==> config.mk <==
export PLATFORM = ihp-sg13g2
export DESIGN_NAME = bcd_stopwatch_core_flat
export DESIGN_NICKNAME = d
export VERILOG_FILES = /design/src/rtl/bcd_pkg.sv /design/src/rtl/bcd_stopwatch_core_if.sv /design/src/rtl/bcd_digit.sv /design/src/rtl/bcd_stopwatch_core.sv /design/src/flat_wrapper.sv
export SDC_FILE = /design/constraint.sdc
export NUM_CORES = 1
export LEC_CHECK = 0
export ABC_AREA = 0
export BUFFER_PORTS_ARGS = -buffer_cell sg13g2_buf_2
export CAP_MARGIN = 20
export CORE_ASPECT_RATIO = 2
export CORE_MARGIN = 24
export CORE_UTILIZATION = 60
export CTS_CLUSTER_SIZE = 8
export DETAILED_ROUTE_END_ITERATION = 8
export HOLD_SLACK_MARGIN = 0.08
export PLACE_DENSITY = 0.9
export SKIP_LAST_GASP = 1
export SYNTH_ARGS = -nofsm -noshare
export SYNTH_HDL_FRONTEND = slang
export SYNTH_SLANG_ARGS = --single-unit
==> constraint.sdc <==
create_clock -name clk -period 2.35 [get_ports clk]
set_input_delay 0.235 -clock clk [delete_from_list [all_inputs] [get_ports clk]]
set_output_delay 0.235 -clock clk [all_outputs]
set_load 0.01 [all_outputs]
==> src/rtl/bcd_pkg.sv <==
// Shared types and constants for the BCD stopwatch core.
package bcd_pkg;

  typedef enum logic [1:0] {
    IDLE   = 2'd0,
    RUN    = 2'd1,
    PAUSED = 2'd2,
    DONE   = 2'd3
  } state_e;

  typedef logic [3:0] bcd_digit_t;

  localparam bcd_digit_t BCD_MAX  = 4'd9;
  localparam bcd_digit_t BCD_ZERO = 4'd0;

  // Out-of-range nibbles load as 9 so a digit never leaves the BCD range.
  function automatic bcd_digit_t bcd_clamp(input bcd_digit_t d);
    return (d > BCD_MAX) ? BCD_MAX : d;
  endfunction

endpackage

==> src/rtl/bcd_stopwatch_core_if.sv <==
// Control/status bundle between the board top level and the stopwatch core.
interface bcd_stopwatch_core_if #(
  parameter int DIGITS = 4
) ();

  logic                  start_stop;
  logic                  clear;
  logic                  lap;
  logic                  dir;
  logic [4*DIGITS-1:0]   preset;
  logic [4*DIGITS-1:0]   count_o;
  logic                  running;
  logic                  done;
  logic                  lap_active;

  modport master (
    output start_stop, clear, lap, dir, preset,
    input  count_o, running, done, lap_active
  );

  modport slave (
    input  start_stop, clear, lap, dir, preset,
    output count_o, running, done, lap_active
  );

endinterface

==> src/rtl/bcd_digit.sv <==
// One BCD digit: loadable, steps up or down with wrap when enabled.
module bcd_digit
  import bcd_pkg::*;
(
  input  logic       clk,
  input  logic       reset,
  input  logic       en,
  input  logic       dir,
  input  logic       load,
  input  bcd_digit_t load_val,
  output bcd_digit_t digit,
  output logic       term
);

  // Digit register: load beats step; wrap 9->0 up, 0->9 down.
  always_ff @(posedge clk) begin
    if (reset) begin
      digit <= BCD_ZERO;
    end else if (load) begin
      digit <= load_val;
    end else if (en) begin
      if (!dir) digit <= (digit == BCD_MAX)  ? BCD_ZERO : digit + 4'd1;
      else      digit <= (digit == BCD_ZERO) ? BCD_MAX  : digit - 4'd1;
    end
  end

  assign term = ((digit == BCD_MAX) && !dir) || ((digit == BCD_ZERO) && dir);

endmodule

==> src/rtl/bcd_stopwatch_core.sv <==
// N-digit BCD stopwatch / countdown timer, single clock, enable-based carries.
// Optional lap freeze display is built when BCD_STOPWATCH_LAP_EN is defined.
//
//   state  | meaning
//   IDLE   | stopped; count holds cleared/preset value, dir latched on start
//   RUN    | prescaler advancing, digits step on each tick
//   PAUSED | prescaler and count frozen
//   DONE   | terminal value reached (all-9 up, zero down); only clear exits
module bcd_stopwatch_core
  import bcd_pkg::*;
#(
  parameter int DIGITS   = 4,
  parameter int TICK_DIV = 50000
) (
  input logic                   clk,
  input logic                   reset,
  bcd_stopwatch_core_if.slave   bus
);

  localparam int PSC_W = (TICK_DIV > 1) ? $clog2(TICK_DIV) : 1;
  localparam logic [PSC_W-1:0] PSC_LAST = PSC_W'(TICK_DIV - 1);

  state_e              state_q, state_d;
  logic [PSC_W-1:0]    psc_q, psc_d;
  logic                dir_q, dir_d;
  logic                tick;
  logic [DIGITS-1:0]   term, carry, dig_en;
  logic [4*DIGITS-1:0] count, load_val, shown, count_o_q;
  logic                all_term, hit_zero, count_zero;
  logic                running_q, done_q, lap_q;

  for (genvar k = 0; k < DIGITS; k++) begin : g_dig
    assign load_val[4*k +: 4] = bus.dir ? bcd_clamp(bus.preset[4*k +: 4]) : BCD_ZERO;

    bcd_digit u_digit (
      .clk      (clk),
      .reset    (reset),
      .en       (dig_en[k]),
      .dir      (dir_q),
      .load     (bus.clear),
      .load_val (load_val[4*k +: 4]),
      .digit    (count[4*k +: 4]),
      .term     (term[k])
    );
  end

  // Carry-enable chain: digit k may step once every lower digit is terminal.
  always_comb begin
    carry    = '0;
    carry[0] = 1'b1;
    for (int k = 1; k < DIGITS; k++) carry[k] = carry[k-1] & term[k-1];
  end

  assign all_term   = carry[DIGITS-1] & term[DIGITS-1];
  assign hit_zero   = dir_q && (count[3:0] == 4'd1) && ((count >> 4) == '0);
  assign count_zero = (count == '0);
  // A tick at the terminal value saturates instead of wrapping.
  assign dig_en     = (tick && !all_term) ? carry : '0;

  // Next-state, prescaler and tick decode.
  always_comb begin
    state_d = state_q;
    psc_d   = psc_q;
    dir_d   = dir_q;
    tick    = 1'b0;
    if (state_q == RUN) begin
      if (psc_q == PSC_LAST) begin
        psc_d = '0;
        tick  = 1'b1;
      end else begin
        psc_d = psc_q + PSC_W'(1);
      end
    end
    unique case (state_q)
      IDLE: if (bus.start_stop) begin
        dir_d   = bus.dir;
        psc_d   = '0;
        state_d = (bus.dir && count_zero) ? DONE : RUN;
      end
      RUN: begin
        if (tick && (all_term || hit_zero)) state_d = DONE;
        else if (bus.start_stop)            state_d = PAUSED;
      end
      PAUSED: if (bus.start_stop) state_d = RUN;
      DONE: ;
    endcase
    if (bus.clear) begin
      state_d = IDLE;
      psc_d   = '0;
    end
  end

  // State, prescaler, latched direction and registered status decodes.
  always_ff @(posedge clk) begin
    if (reset) begin
      state_q   <= IDLE;
      psc_q     <= '0;
      dir_q     <= 1'b0;
      running_q <= 1'b0;
      done_q    <= 1'b0;
    end else begin
      state_q   <= state_d;
      psc_q     <= psc_d;
      dir_q     <= dir_d;
      running_q <= (state_d == RUN);
      done_q    <= (state_d == DONE);
    end
  end

`ifdef BCD_STOPWATCH_LAP_EN
  logic [4*DIGITS-1:0] lap_val_q;

  // Lap toggle: capture the live count when freezing the display.
  always_ff @(posedge clk) begin
    if (reset) begin
      lap_q     <= 1'b0;
      lap_val_q <= '0;
    end else if (bus.clear) begin
      lap_q     <= 1'b0;
    end else if (bus.lap && !bus.start_stop && ((state_q == RUN) || (state_q == PAUSED))) begin
      lap_q <= !lap_q;
      if (!lap_q) lap_val_q <= count;
    end
  end

  assign shown = lap_q ? lap_val_q : count;
`else
  logic unused_lap;
  assign unused_lap = bus.lap;
  assign lap_q      = 1'b0;
  assign shown      = count;
`endif

  // Display register.
  always_ff @(posedge clk) begin
    if (reset) count_o_q <= '0;
    else       count_o_q <= shown;
  end

  assign bus.count_o    = count_o_q;
  assign bus.running    = running_q;
  assign bus.done       = done_q;
  assign bus.lap_active = lap_q;

endmodule

==> src/flat_wrapper.sv <==
// flat-port wrapper written by rule: the top's interface ports become plain ports
module bcd_stopwatch_core_flat import bcd_pkg::*;
#(
  parameter int DIGITS   = 4,
  parameter int TICK_DIV = 50000
)
  (clk, reset, bus_start_stop, bus_clear, bus_lap, bus_dir, bus_preset, bus_count_o, bus_running, bus_done, bus_lap_active);
  bcd_stopwatch_core_if #(.DIGITS(DIGITS)) bus_i ();
  input logic clk;
  input logic reset;
  input wire logic [$bits(bus_i.start_stop)-1:0] bus_start_stop;
  input wire logic [$bits(bus_i.clear)-1:0] bus_clear;
  input wire logic [$bits(bus_i.lap)-1:0] bus_lap;
  input wire logic [$bits(bus_i.dir)-1:0] bus_dir;
  input wire logic [$bits(bus_i.preset)-1:0] bus_preset;
  output wire logic [$bits(bus_i.count_o)-1:0] bus_count_o;
  output wire logic [$bits(bus_i.running)-1:0] bus_running;
  output wire logic [$bits(bus_i.done)-1:0] bus_done;
  output wire logic [$bits(bus_i.lap_active)-1:0] bus_lap_active;
  assign bus_i.start_stop = bus_start_stop;
  assign bus_i.clear = bus_clear;
  assign bus_i.lap = bus_lap;
  assign bus_i.dir = bus_dir;
  assign bus_i.preset = bus_preset;
  assign bus_count_o = bus_i.count_o;
  assign bus_running = bus_i.running;
  assign bus_done = bus_i.done;
  assign bus_lap_active = bus_i.lap_active;
  bcd_stopwatch_core #(.DIGITS(DIGITS), .TICK_DIV(TICK_DIV)) u_core (.clk(clk), .reset(reset), .bus(bus_i));
endmodule
After elaboration in Yosys (flattened, before gate mapping). Index checks and enable logic that the tools add are counted.

Register bits after elaboration: 53. Input port bits: 22. Output and inout port bits: 19. Word-level logic and storage cells: 111.

Add/subtract/negate cells: 9. Magnitude comparators: 4. Equal/unequal tests: 10. Muxes and demuxes: 42. Bitwise operators: 3. Reduce and logical (&&, ||, !) cells: 33.

Operators by type and width (count): $mux W4 (29); $mux W16 (4); $logic_not A16 Y1 (2); $add A16 B1 Y16 const B (1); $add A4 B1 Y4 const B (4); $eq A16 B16 Y1 const B (1); $eq A4 B4 Y1 const B (4); $gt A4 B4 Y1 const B (4); $logic_not A4 Y1 (4); $sub A4 B1 Y4 const B (4); $logic_and A1 B1 Y1 (13); $mux W2 (6); $reduce_bool A2 Y1 (4); $pmux W2 S3 (1); $logic_or A1 B1 Y1 (5); $eq A2 B1 Y1 const B (2); $eq A2 B2 Y1 const B (2); $eq A4 B1 Y1 const B (1); $and A1 B1 Y1 (3); $logic_not A1 Y1 (2); $logic_not A2 Y1 (1); $mux W1 (2); $reduce_and A2 Y1 (1); $reduce_or A2 Y1 (1).

Depth between registers and ports, before layout. Gate-level depths: netlist of the first run.

Word-level depth: 12. Depth in mapped cells: 8. Depth with buffers taken out: 6.

By module. From an unflattened synthesis of the first run, not the netlist that was laid out.

Cells, all modules: 376. Area, all modules: 5658.8 sq um.

Modules (own cells, without submodules): bcd_stopwatch_core (instances 1, cells each 196, area each 3307.6 sq um, sequential area each 1812.6 sq um); bcd_digit (instances 4, cells each 45, area each 587.8 sq um, sequential area each 196.0 sq um).

Worst setup path after synthesis of the first run. Ideal clock, no wire load.

Path type: register -> register. Start point: reg u_core.state_q[1]. End point: reg u_core.psc_q[15]. Library setup time: 0.122 ns. Data arrival time: 1.305 ns. Data required time: 2.228 ns. Setup slack: 0.923 ns. Stages on the path, launching flop included: 7. Path buffers: 0. Period minus slack after synthesis: 1.427 ns. Cell sequence: dfrbpq_1 > nand3b_1 > nor4_2 > and4_1 > and3_1 > and2_1 > mux2_1.

Longest elaborated chain between the ends: 4. Elaborated cells between the ends (all ways): 5. Classes of those cells: eq/ne: 1; mux: 3; reduce/logical: 1.

Ends and longest elaborated chain: start, declared (line bcd_stopwatch_core.sv:23) `state_e state_q, state_d;`; start signal, assigned (line bcd_stopwatch_core.sv:102) `state_q <= state_d;`; $eq A2 B1 Y1 (line bcd_stopwatch_core.sv:66) `if (state_q == RUN) begin`; $mux W16 (line bcd_stopwatch_core.sv:66); $mux W16 (line bcd_stopwatch_core.sv:75) `IDLE: if (bus.start_stop) begin`; $mux W16 (*) (line bcd_stopwatch_core.sv:74) `unique case (state_q)`; end signal, assigned (line bcd_stopwatch_core.sv:103) `psc_q <= psc_d;`; end, declared (line bcd_stopwatch_core.sv:24) `logic [PSC_W-1:0] psc_q, psc_d;`.

Every way passes the cells marked *; elsewhere a longest branch is shown, timed or not. A chain may end at the register's enable or synchronous reset.

Final worst setup path of the first run.
Start point: reg u_core.state_q[1]. End point: reg u_core.g_dig[3].u_digit.digit[2].

Longest elaborated chain between the ends: 5.

Ends and longest elaborated chain: $eq A2 B1 Y1 (line bcd_stopwatch_core.sv:66); $mux W1 (line bcd_stopwatch_core.sv:66); $logic_and A1 B1 Y1 (line bcd_stopwatch_core.sv:58) `assign dig_en = (tick && !all_term) ? carry : '0;`; $mux W4 (line bcd_stopwatch_core.sv:58); $reduce_bool A2 Y1 (no source line); end signal, assigned (line bcd_digit.sv:20) `digit <= load_val;`; end signal, assigned (line bcd_digit.sv:22) `if (!dir) digit <= (digit == BCD_MAX) ? BCD_ZERO : digit + 4'd1;`; end signal, assigned (line bcd_digit.sv:23) `else digit <= (digit == BCD_ZERO) ? BCD_MAX : digit - 4'd1;`; end, declared (line bcd_digit.sv:11) `output bcd_digit_t digit,`.

No other way between the ends.

==> metrics.txt, run 1 <==
placed instance count 489; syn_area_per_cell 14.90 µm²; die area 22310 µm²; layout cell share with drive strength beyond 1 0.1018; cts bufs inserted 9; Initial Util 0.6220; CTS sink cnt 53; DR vias 3037; antenna violations before repair 0; post-route cell area 6793 µm²; hold_buf cts 0; Synth Register Bits 53; drt wl/cell 22.37 µm; port bufs 38; final period utilization 0.8004; Peak Freq 531.6 MHz; CP arrival 2.00 ns; Layout area overhead 14.53%; # rows 36; pins over their fanout limit 0; GP Congestion 0.5062; max incr delay on CP 0.38 ns; relative slew slack 0.8622; Setup Skew 0.008211 ns; setup violators final 0; Reg clk slew, reported paths 0.05 ns; Metal3 Routed Length 3801 µm; highest metal used Metal5; TAP cells 0; DP Wirelength 9112 µm; Leak Pwr 199.0 nW; largest net degree at the start of global routing 9; max cap viols 0; synth unique cells 32; crit path time final 1.881 ns; WP data required 2.47 ns; gr ovfl total 0; worst-path fanout max 7; Area after DPL 6646 µm²; drt first-iter violations 287; Synth Cell Area 5931 µm²; final hold vios 0; root buffer cell buf_4; Die H 188.6 µm; commonest non-fill, non-tap cells in the layout dfrbpq_1, tiehi, nor2_1; CP delay by family, top simple AND/OR/NAND/NOR gates; Final nets 522; antenna cell count 0; Worst-Margin Slew 0.3455 ns; critical path, cell by cell nand3b_1, nor3_2, nand4_1, nor4_1, or2_1, mux2_1; final wirelength 11210 µm; min-delay worst type in -> reg; # DRC 0; cells after synthesis 398; remaining antenna violation count after routing 0; Power Density 263.6 nW/µm²; routed wl Metal4 735 µm; CTS Buffer Depth 2; slowest CP cell nor4_1; CTS tree done; H-tree depth 3; Die W 118.3 µm; register area share after synthesis 0.4378; sum of negative setup slack 0 ns; post-CTS setup buffers 0; crit path capture type flop; worst path bufs/invs 0; YS warnings 1; RSZ-0062 raised after global routing no; tightest hold margin 0.1652 ns; Critical Path Source Type flop; Post-Layout Cell Count 501; global-route wire length before repair 18200 µm; FILL cells 474; vias in the first global route 2890; Initial DRT Pass Iterations 5; Worst-Skew Late Latency 0.23 ns; outcome completed; peak supply drop 1889 µV; num ports 41; Pins Over Slew Limit 0; GRT Util Overall 0.07159; core box area 9536 µm²; wl on Metal2 6636 µm; post_cts resized 0; vias per cell 6.062; Worst Setup Path Type reg -> reg
[layer usage]
metal,global-route usage,up-vias
Metal1,-,1565
Metal2,0.2150,1339
Metal3,0.08542,130
Metal4,0.001038,3
Metal5,0,-
[final timing paths]
| kind | start | endpoint | slack, ns | cells after the start |
|---|---|---|---|---|
| setup reg to reg | u_core.state_q[1] | u_core.g_dig[3].u_digit.digit[2] | 0.47 | 6 |
| hold reg to reg | u_core.g_dig[2].u_digit.digit[1] | u_core.bus.count_o[9] | 0.31 | 1 |
| hold / removal | reset | u_core.bus.count_o[8] | 0.17 | 2 |
| setup / recovery | u_core.state_q[1] | u_core.g_dig[3].u_digit.digit[2] | 0.47 | 6 |
[power by group]
| part | switching (mW) | total [mW] | internal, mW |
|---|---|---|---|
| logic | 0.112 | 0.194 | 0.0810 |
| clock network | 0.191 | 0.336 | 0.145 |
| registers | 0.0129 | 1.26 | 1.25 |
[worst reg2reg max path: stages, from the launching register on]
cell and delay (ns):
dfrbpq_1 0.24, nand3b_1 0.26, nor3_2 0.19, nand4_1 0.32, nor4_1 0.38, or2_1 0.20, mux2_1 0.17
[logic make-up (layout without fill, tap and decap cells)]
| kind of cell | after synthesis | count (layout) | synth area share |
|---|---|---|---|
| flops | 53 | 53 | 0.4378 |
| buf+inv | 42 | 93 | 0.04956 |
| other cells | 2 | 54 | 0.002447 |
| mux | 12 | 12 | 0.03671 |
| simple gates | 187 | 187 | 0.2827 |
| compound gates | 82 | 82 | 0.1419 |
| xor+xnor | 20 | 20 | 0.04895 |
[through the flow]
step	power (mW)	setup WS, ns	util
after CTS	1.800	0.4842	0.7123
final	1.791	0.4690	0.7123
after global placement	1.460	0.5981	0.6969
after floorplan	1.410	0.9232	-
after global routing	1.858	0.3375	0.7123
after detailed placement	1.467	0.4982	0.6969
[Yosys cell counts (all sizes together)]
cell / instances / area, µm²
a22oi: 13 / 141.0
a21o: 4 / 50.80
and3: 2 / 25.40
or3: 3 / 38.10
nand4: 6 / 65.32
tielo: 1 / 7.258
a21oi: 22 / 199.6
nand2: 28 / 203.2
nand3: 12 / 108.9
inv: 14 / 76.20
nand2b: 10 / 90.72
o21ai: 32 / 290.3
nor3: 11 / 121.6
or2: 12 / 108.9
xor2: 9 / 130.6
nor4: 7 / 87.09
a221oi: 11 / 159.7
or4: 2 / 29.03
and2: 8 / 72.58
xnor2: 11 / 159.7
nor2b: 37 / 335.7
mux2: 12 / 217.7
tiehi: 1 / 7.258
nor2: 43 / 312.1
dfrbpq: 53 / 2596
nand3b: 5 / 63.50
and4: 1 / 14.52
buf: 28 / 217.7
[final cells by class]
cell class	count	area [µm²]	area share
Multi-Input combinational cell	301	3026	0.4455
Timing Repair Buffer	67	555.2	0.08173
Inverter	14	76.20	0.01122
Clock buffer	9	130.6	0.01923
Sequential cell	53	2596	0.3822
Clock inverter	3	16.33	0.002404
Tie cell	54	391.9	0.05769
[flip-flops by register name, indices dropped and copies added, names as in the netlist]
register and cells:
u_core.bus.done 1, u_core.dir_q 1, u_core.bus.running 1, u_core.bus.count_o 16, u_core.g_dig.u_digit.digit 16, u_core.state_q 2
u_core.psc_q 16
No activity file was read; power rests on OpenSTA's default activity.
==> run 2, diff against run 1 <==
Settings changed: CORE_UTILIZATION 60 to 59, PLACE_DENSITY 0.9 to 0.89.
Clock period 2.35 ns to 1.9 ns, I/O delays scaled along.
==> run 2 against run 1 <==
  * Sequential share of layout area decreased by 0.28 points
  * Highest routed layer is now Metal4
  * Via count decreased by 0.23%
  * Combinational power increased by 24%
  * Non-clock buffer count increased by 7
  * Register-to-register slack got worse by 0.24 ns
  * Largest cell class unchanged
  * Clock skew decreased by 0.0011 ns
  * Hold slack got worse by 0.058 ns
  * Largest power group unchanged
  * Die area increased by 1.1%
  * Clock power increased by 25%
  * Critical path depth increased by 4
  * Core utilization about the same
  * Critical path type unchanged
==> metrics.txt, run 2 (synthesis gave the netlist of run 1 again) <==
port bufs 38; logic gate share of total power 0.108; outcome completed; DP Wirelength 9296 µm; cts bufs inserted 9; largest net degree at the start of global routing 9; Die H 189.8 µm; # rows 36; remaining antenna violation count after routing 0; # DRC 0; Worst-Skew Late Latency 0.24 ns; layout cell share with drive strength beyond 1 0.1004; Power Density 324.2 nW/µm²; CTS sink cnt 53; max cap viols 0; Area after DPL 6697 µm²; register share of total power 0.703; Sw Share 0.1777; routed wl Metal4 937 µm; antenna cell count 0; Core Util, Final 0.7128; internal power 1.824 mW; worst-path fanout max 8; core box area 9602 µm²; PnR Total Power 2.219 mW; CP arrival 1.80 ns; post_cts resized 0; pre-CTS WS 0.2795 ns; Pins Over Slew Limit 0; Die W 118.9 µm; slowest CP cell dfrbpq_1; drt wl/cell 22.53 µm; Initial Util 0.6177; CP delay by family, top buffers and inverters; Most Frequent Cell on Critical Path buf_1; final worst slack 0.2268 ns; Worst-Margin Slew 0.2862 ns; worst path bufs/invs 4; hold_buf cts 0; post-route cell area 6844 µm²; Initial DRT Pass Iterations 4; DR vias 3030; clock power share 0.189; critical path, cell by cell buf_1, buf_1, buf_1, buf_1, nor2b_1, and2_1, nor2b_1, a21oi_1, a221oi_1, mux2_1; root buffer cell buf_4; WP data required 2.03 ns; final period utilization 0.8806; crit path capture type flop; peak supply drop 3046 µV; final hold vios 0; Psw 394.3 µW; drt first-iter violations 238; Metal3 Routed Length 3838 µm; global-route wire length before repair 18450 µm; relative slew slack 0.8859; H-tree depth 3; vias per cell 5.965; Post-Layout Cell Count 508; Reg clk slew, reported paths 0.05 ns; Peak Freq 597.7 MHz; GP Congestion 0.5115; die area 22570 µm²; Leak Pwr 197.0 nW; wl on Metal2 6669 µm; pins over their fanout limit 0; num ports 41; Critical Path Source Type flop; CTS tree done; commonest non-fill, non-tap cells in the layout dfrbpq_1, tiehi, nor2_1; gr ovfl total 0; placed instance count 496; tightest hold margin 0.1074 ns; max incr delay on CP 0.20 ns; post-CTS setup buffers 0; Setup Skew 0.007076 ns; RSZ-0062 raised after global routing no; Worst Setup Path Type reg -> reg; final wirelength 11450 µm; FILL cells 488; GRT Util Overall 0.07382; CTS Buffer Depth 2; Layout area overhead 15.39%; setup violators final 0; vias in the first global route 2901; Final nets 529; TAP cells 0; min-delay worst type in -> reg; crit path time final 1.673 ns; antenna violations before repair 0; sum of negative setup slack 0 ns
==> run 2: cell count changes in the layout (fill, tap and decap cells not counted) <==
| cell | previous run | this run |
|---|---|---|
| buf_1 | 29 | 36 |
==> run 2: final timing paths <==
kind / startpoint / end / slack, ns / cells after the start
worst max-delay path: u_core.dir_q / u_core.g_dig[0].u_digit.digit[3] / 0.23 / 10
worst min-delay path: reset / u_core.dir_q / 0.11 / 2
worst max register to register: u_core.dir_q / u_core.g_dig[0].u_digit.digit[3] / 0.23 / 10
worst min register to register: u_core.psc_q[9] / u_core.psc_q[9] / 0.34 / 2
==> run 2: power by group through the flow <==
stage / clock, mW / combinational, mW / sequential, mW
floorplan: 0 / 0.169 / 1.57
global placement: 0 / 0.227 / 1.58
detailed placement: 0 / 0.235 / 1.58
CTS: 0.431 / 0.237 / 1.56
global route: 0.473 / 0.269 / 1.56
finish: 0.419 / 0.240 / 1.56
==> run 2: layer usage <==
metal,up-vias,global-route usage,share of wire
Metal5,-,0,0
Metal2,1316,0.2154,0.58
Metal3,141,0.08694,0.34
Metal4,0,0.008879,0.082
Metal1,1573,-,-
==> run 2: cell type report <==
| type | count | area, µm² | area share |
|---|---|---|---|
| multi-input cells | 301 | 3026 | 0.4422 |
| clock inverters | 3 | 16.33 | 0.002386 |
| repair buffers | 74 | 606.0 | 0.08855 |
| flip-flops and latches | 53 | 2596 | 0.3794 |
| clock buffers | 9 | 130.6 | 0.01909 |
| inverters | 14 | 76.20 | 0.01113 |
| tie cells | 54 | 391.9 | 0.05726 |
==> run 3, diff against run 2 <==
--- a/config.mk
+++ b/config.mk
@@ -9,3 +9,2 @@
 export BUFFER_PORTS_ARGS = -buffer_cell sg13g2_buf_2
-export CAP_MARGIN = 20
 export CORE_ASPECT_RATIO = 2
==> constraint.sdc (replaced) <==
create_clock -name clk -period 1.9 [get_ports clk]
set_input_delay 0.095 -clock clk [delete_from_list [all_inputs] [get_ports clk]]
set_output_delay 0.095 -clock clk [all_outputs]
set_load 0.01 [all_outputs]
==> run 3 against run 2 <==
  * Critical path depth decreased by 2
  * Maximum frequency increased by 1.1%
  * Core utilization increased by 0.85 points
  * Setup slack improved by 0.018 ns
  * Routed wire length increased by 0.37%
  * Clock skew increased by 0.0019 ns
  * Final cell count increased by 0.98%
  * Combinational power increased by 3%
  * Die area unchanged
  * First-iteration DRC count increased by 40%
  * Sequential cell count unchanged
==> metrics.txt, run 3 (synthesis gave the netlist of run 1 again) <==
Metal3 Routed Length 3865 µm; antenna violations before repair 0; placed instance count 496; sum of negative setup slack 0 ns; final period utilization 0.8711; worst-path fanout max 7; Die H 189.8 µm; crit path capture type flop; RSZ-0062 raised after global routing no; port bufs 38; vias in the first global route 2945; post_cts resized 0; Worst-Margin Slew 0.3038 ns; setup violators final 0; worst path bufs/invs 2; Layout area overhead 16.76%; max incr delay on CP 0.24 ns; final wirelength 11490 µm; cts bufs inserted 9; Post-Layout Cell Count 513; pins over their fanout limit 0; largest net degree at the start of global routing 9; CP arrival 1.75 ns; core box area 9602 µm²; peak supply drop 2686 µV; Worst-Skew Late Latency 0.23 ns; Most Frequent Cell on Critical Path buf_1; # rows 36; WP data required 1.99 ns; die area 22570 µm²; drt wl/cell 22.39 µm; TAP cells 0; CTS sink cnt 53; Peak Freq 604.2 MHz; Setup Skew 0.008964 ns; gr ovfl total 0; crit path time final 1.655 ns; highest metal used Metal5; CP Launch Point u_core.state_q[1]; routed wl Metal4 1003 µm; Initial Util 0.6177; final hold vios 0; DP Wirelength 9268 µm; outcome completed; Reg clk slew, reported paths 0.05 ns; relative slew slack 0.8789; layout cell share with drive strength beyond 1 0.09942; root buffer cell buf_4; slowest CP cell dfrbpq_1; DR vias 3110; num ports 41; Initial DRT Pass Iterations 5; vias per cell 6.062; Area after DPL 6697 µm²; global-route wire length before repair 18670 µm; commonest non-fill, non-tap cells in the layout dfrbpq_1, tiehi, nor2_1; Critical Path Source Type flop; Die W 118.9 µm; max cap viols 0; Power Density 322.0 nW/µm²; critical path, cell by cell nand3b_1, nor3_2, nand4_1, buf_1, buf_1, nor2_1, nand2_1, a221oi_1; CP delay by family, top simple AND/OR/NAND/NOR gates; CTS tree done; min-delay src bus_preset[7]; H-tree depth 3; GP Congestion 0.5129; remaining antenna violation count after routing 0; Core Util, Final 0.7213; min-delay worst type in -> reg; wl on Metal2 6612 µm; reg2reg start u_core.state_q[1]; post-route cell area 6926 µm²; Pins Over Slew Limit 0; # DRC 0; FILL cells 478; Final nets 534; GRT Util Overall 0.07319; CTS Buffer Depth 2; Worst Setup Path Type reg -> reg; drt first-iter violations 333; Leak Pwr 191.9 nW; antenna cell count 0
==> run 3: worst min-delay path, cell delays in order <==
cell and delay (ns):
buf_2 0.07, nand2_1 0.04, nand3_1 0.08
==> run 3: final timing paths <==
kind              cells after the start  slack [ns]                          endpoint
setup / recovery                      8        0.24  u_core.g_dig[1].u_digit.digit[1]
hold / removal                        3        0.09  u_core.g_dig[1].u_digit.digit[3]
setup reg to reg                      8        0.24  u_core.g_dig[1].u_digit.digit[1]
hold reg to reg                       2        0.34                  u_core.psc_q[14]
==> run 3: power breakdown <==
part           switching, mW  internal, mW
registers             0.0159          1.54
logic                  0.140         0.107
clock network          0.244         0.180
total                  0.400          1.83
==> run 3: stage by stage <==
| stage | hold slack [ns] | power (mW) | setup WS, ns |
|---|---|---|---|
| 2_1_floorplan | 0.2081 | 1.744 | 0.4732 |
| 3_3_place_gp | 0.2590 | 1.807 | 0.3224 |
| 3_5_place_dp | 0.2601 | 1.816 | 0.2768 |
| 4_1_cts | 0.08079 | 2.233 | 0.2635 |
| 5_1_grt | 0.08210 | 2.308 | 0.1115 |
| 6_report | 0.09453 | 2.230 | 0.2450 |
==> run 3: repair_timing <==
| item | CTS | global route |
|---|---|---|
| hold endpoints to repair | 5 | 2 |
| hold buffers | 3 | 2 |
| endpoints found under the setup margin | 0 | 0 |
| setup buffers | 0 | 0 |
==> run 3: layout make-up <==
class	count	area [µm²]	share of cell area
flip-flops and latches	53	2596	0.3749
inverters	14	76.20	0.01100
clock inverters	3	16.33	0.002358
multi-input cells	301	3026	0.4370
tie cells	54	391.9	0.05659
repair buffers	79	687.7	0.09929
clock buffers	9	130.6	0.01886
==> run 3: layer usage <==
layer / GRT usage / vias up
Metal4: 0.001445 / 2
Metal2: 0.2199 / 1352
Metal3: 0.08694 / 172
Metal5: 0 / -
Metal1: - / 1584
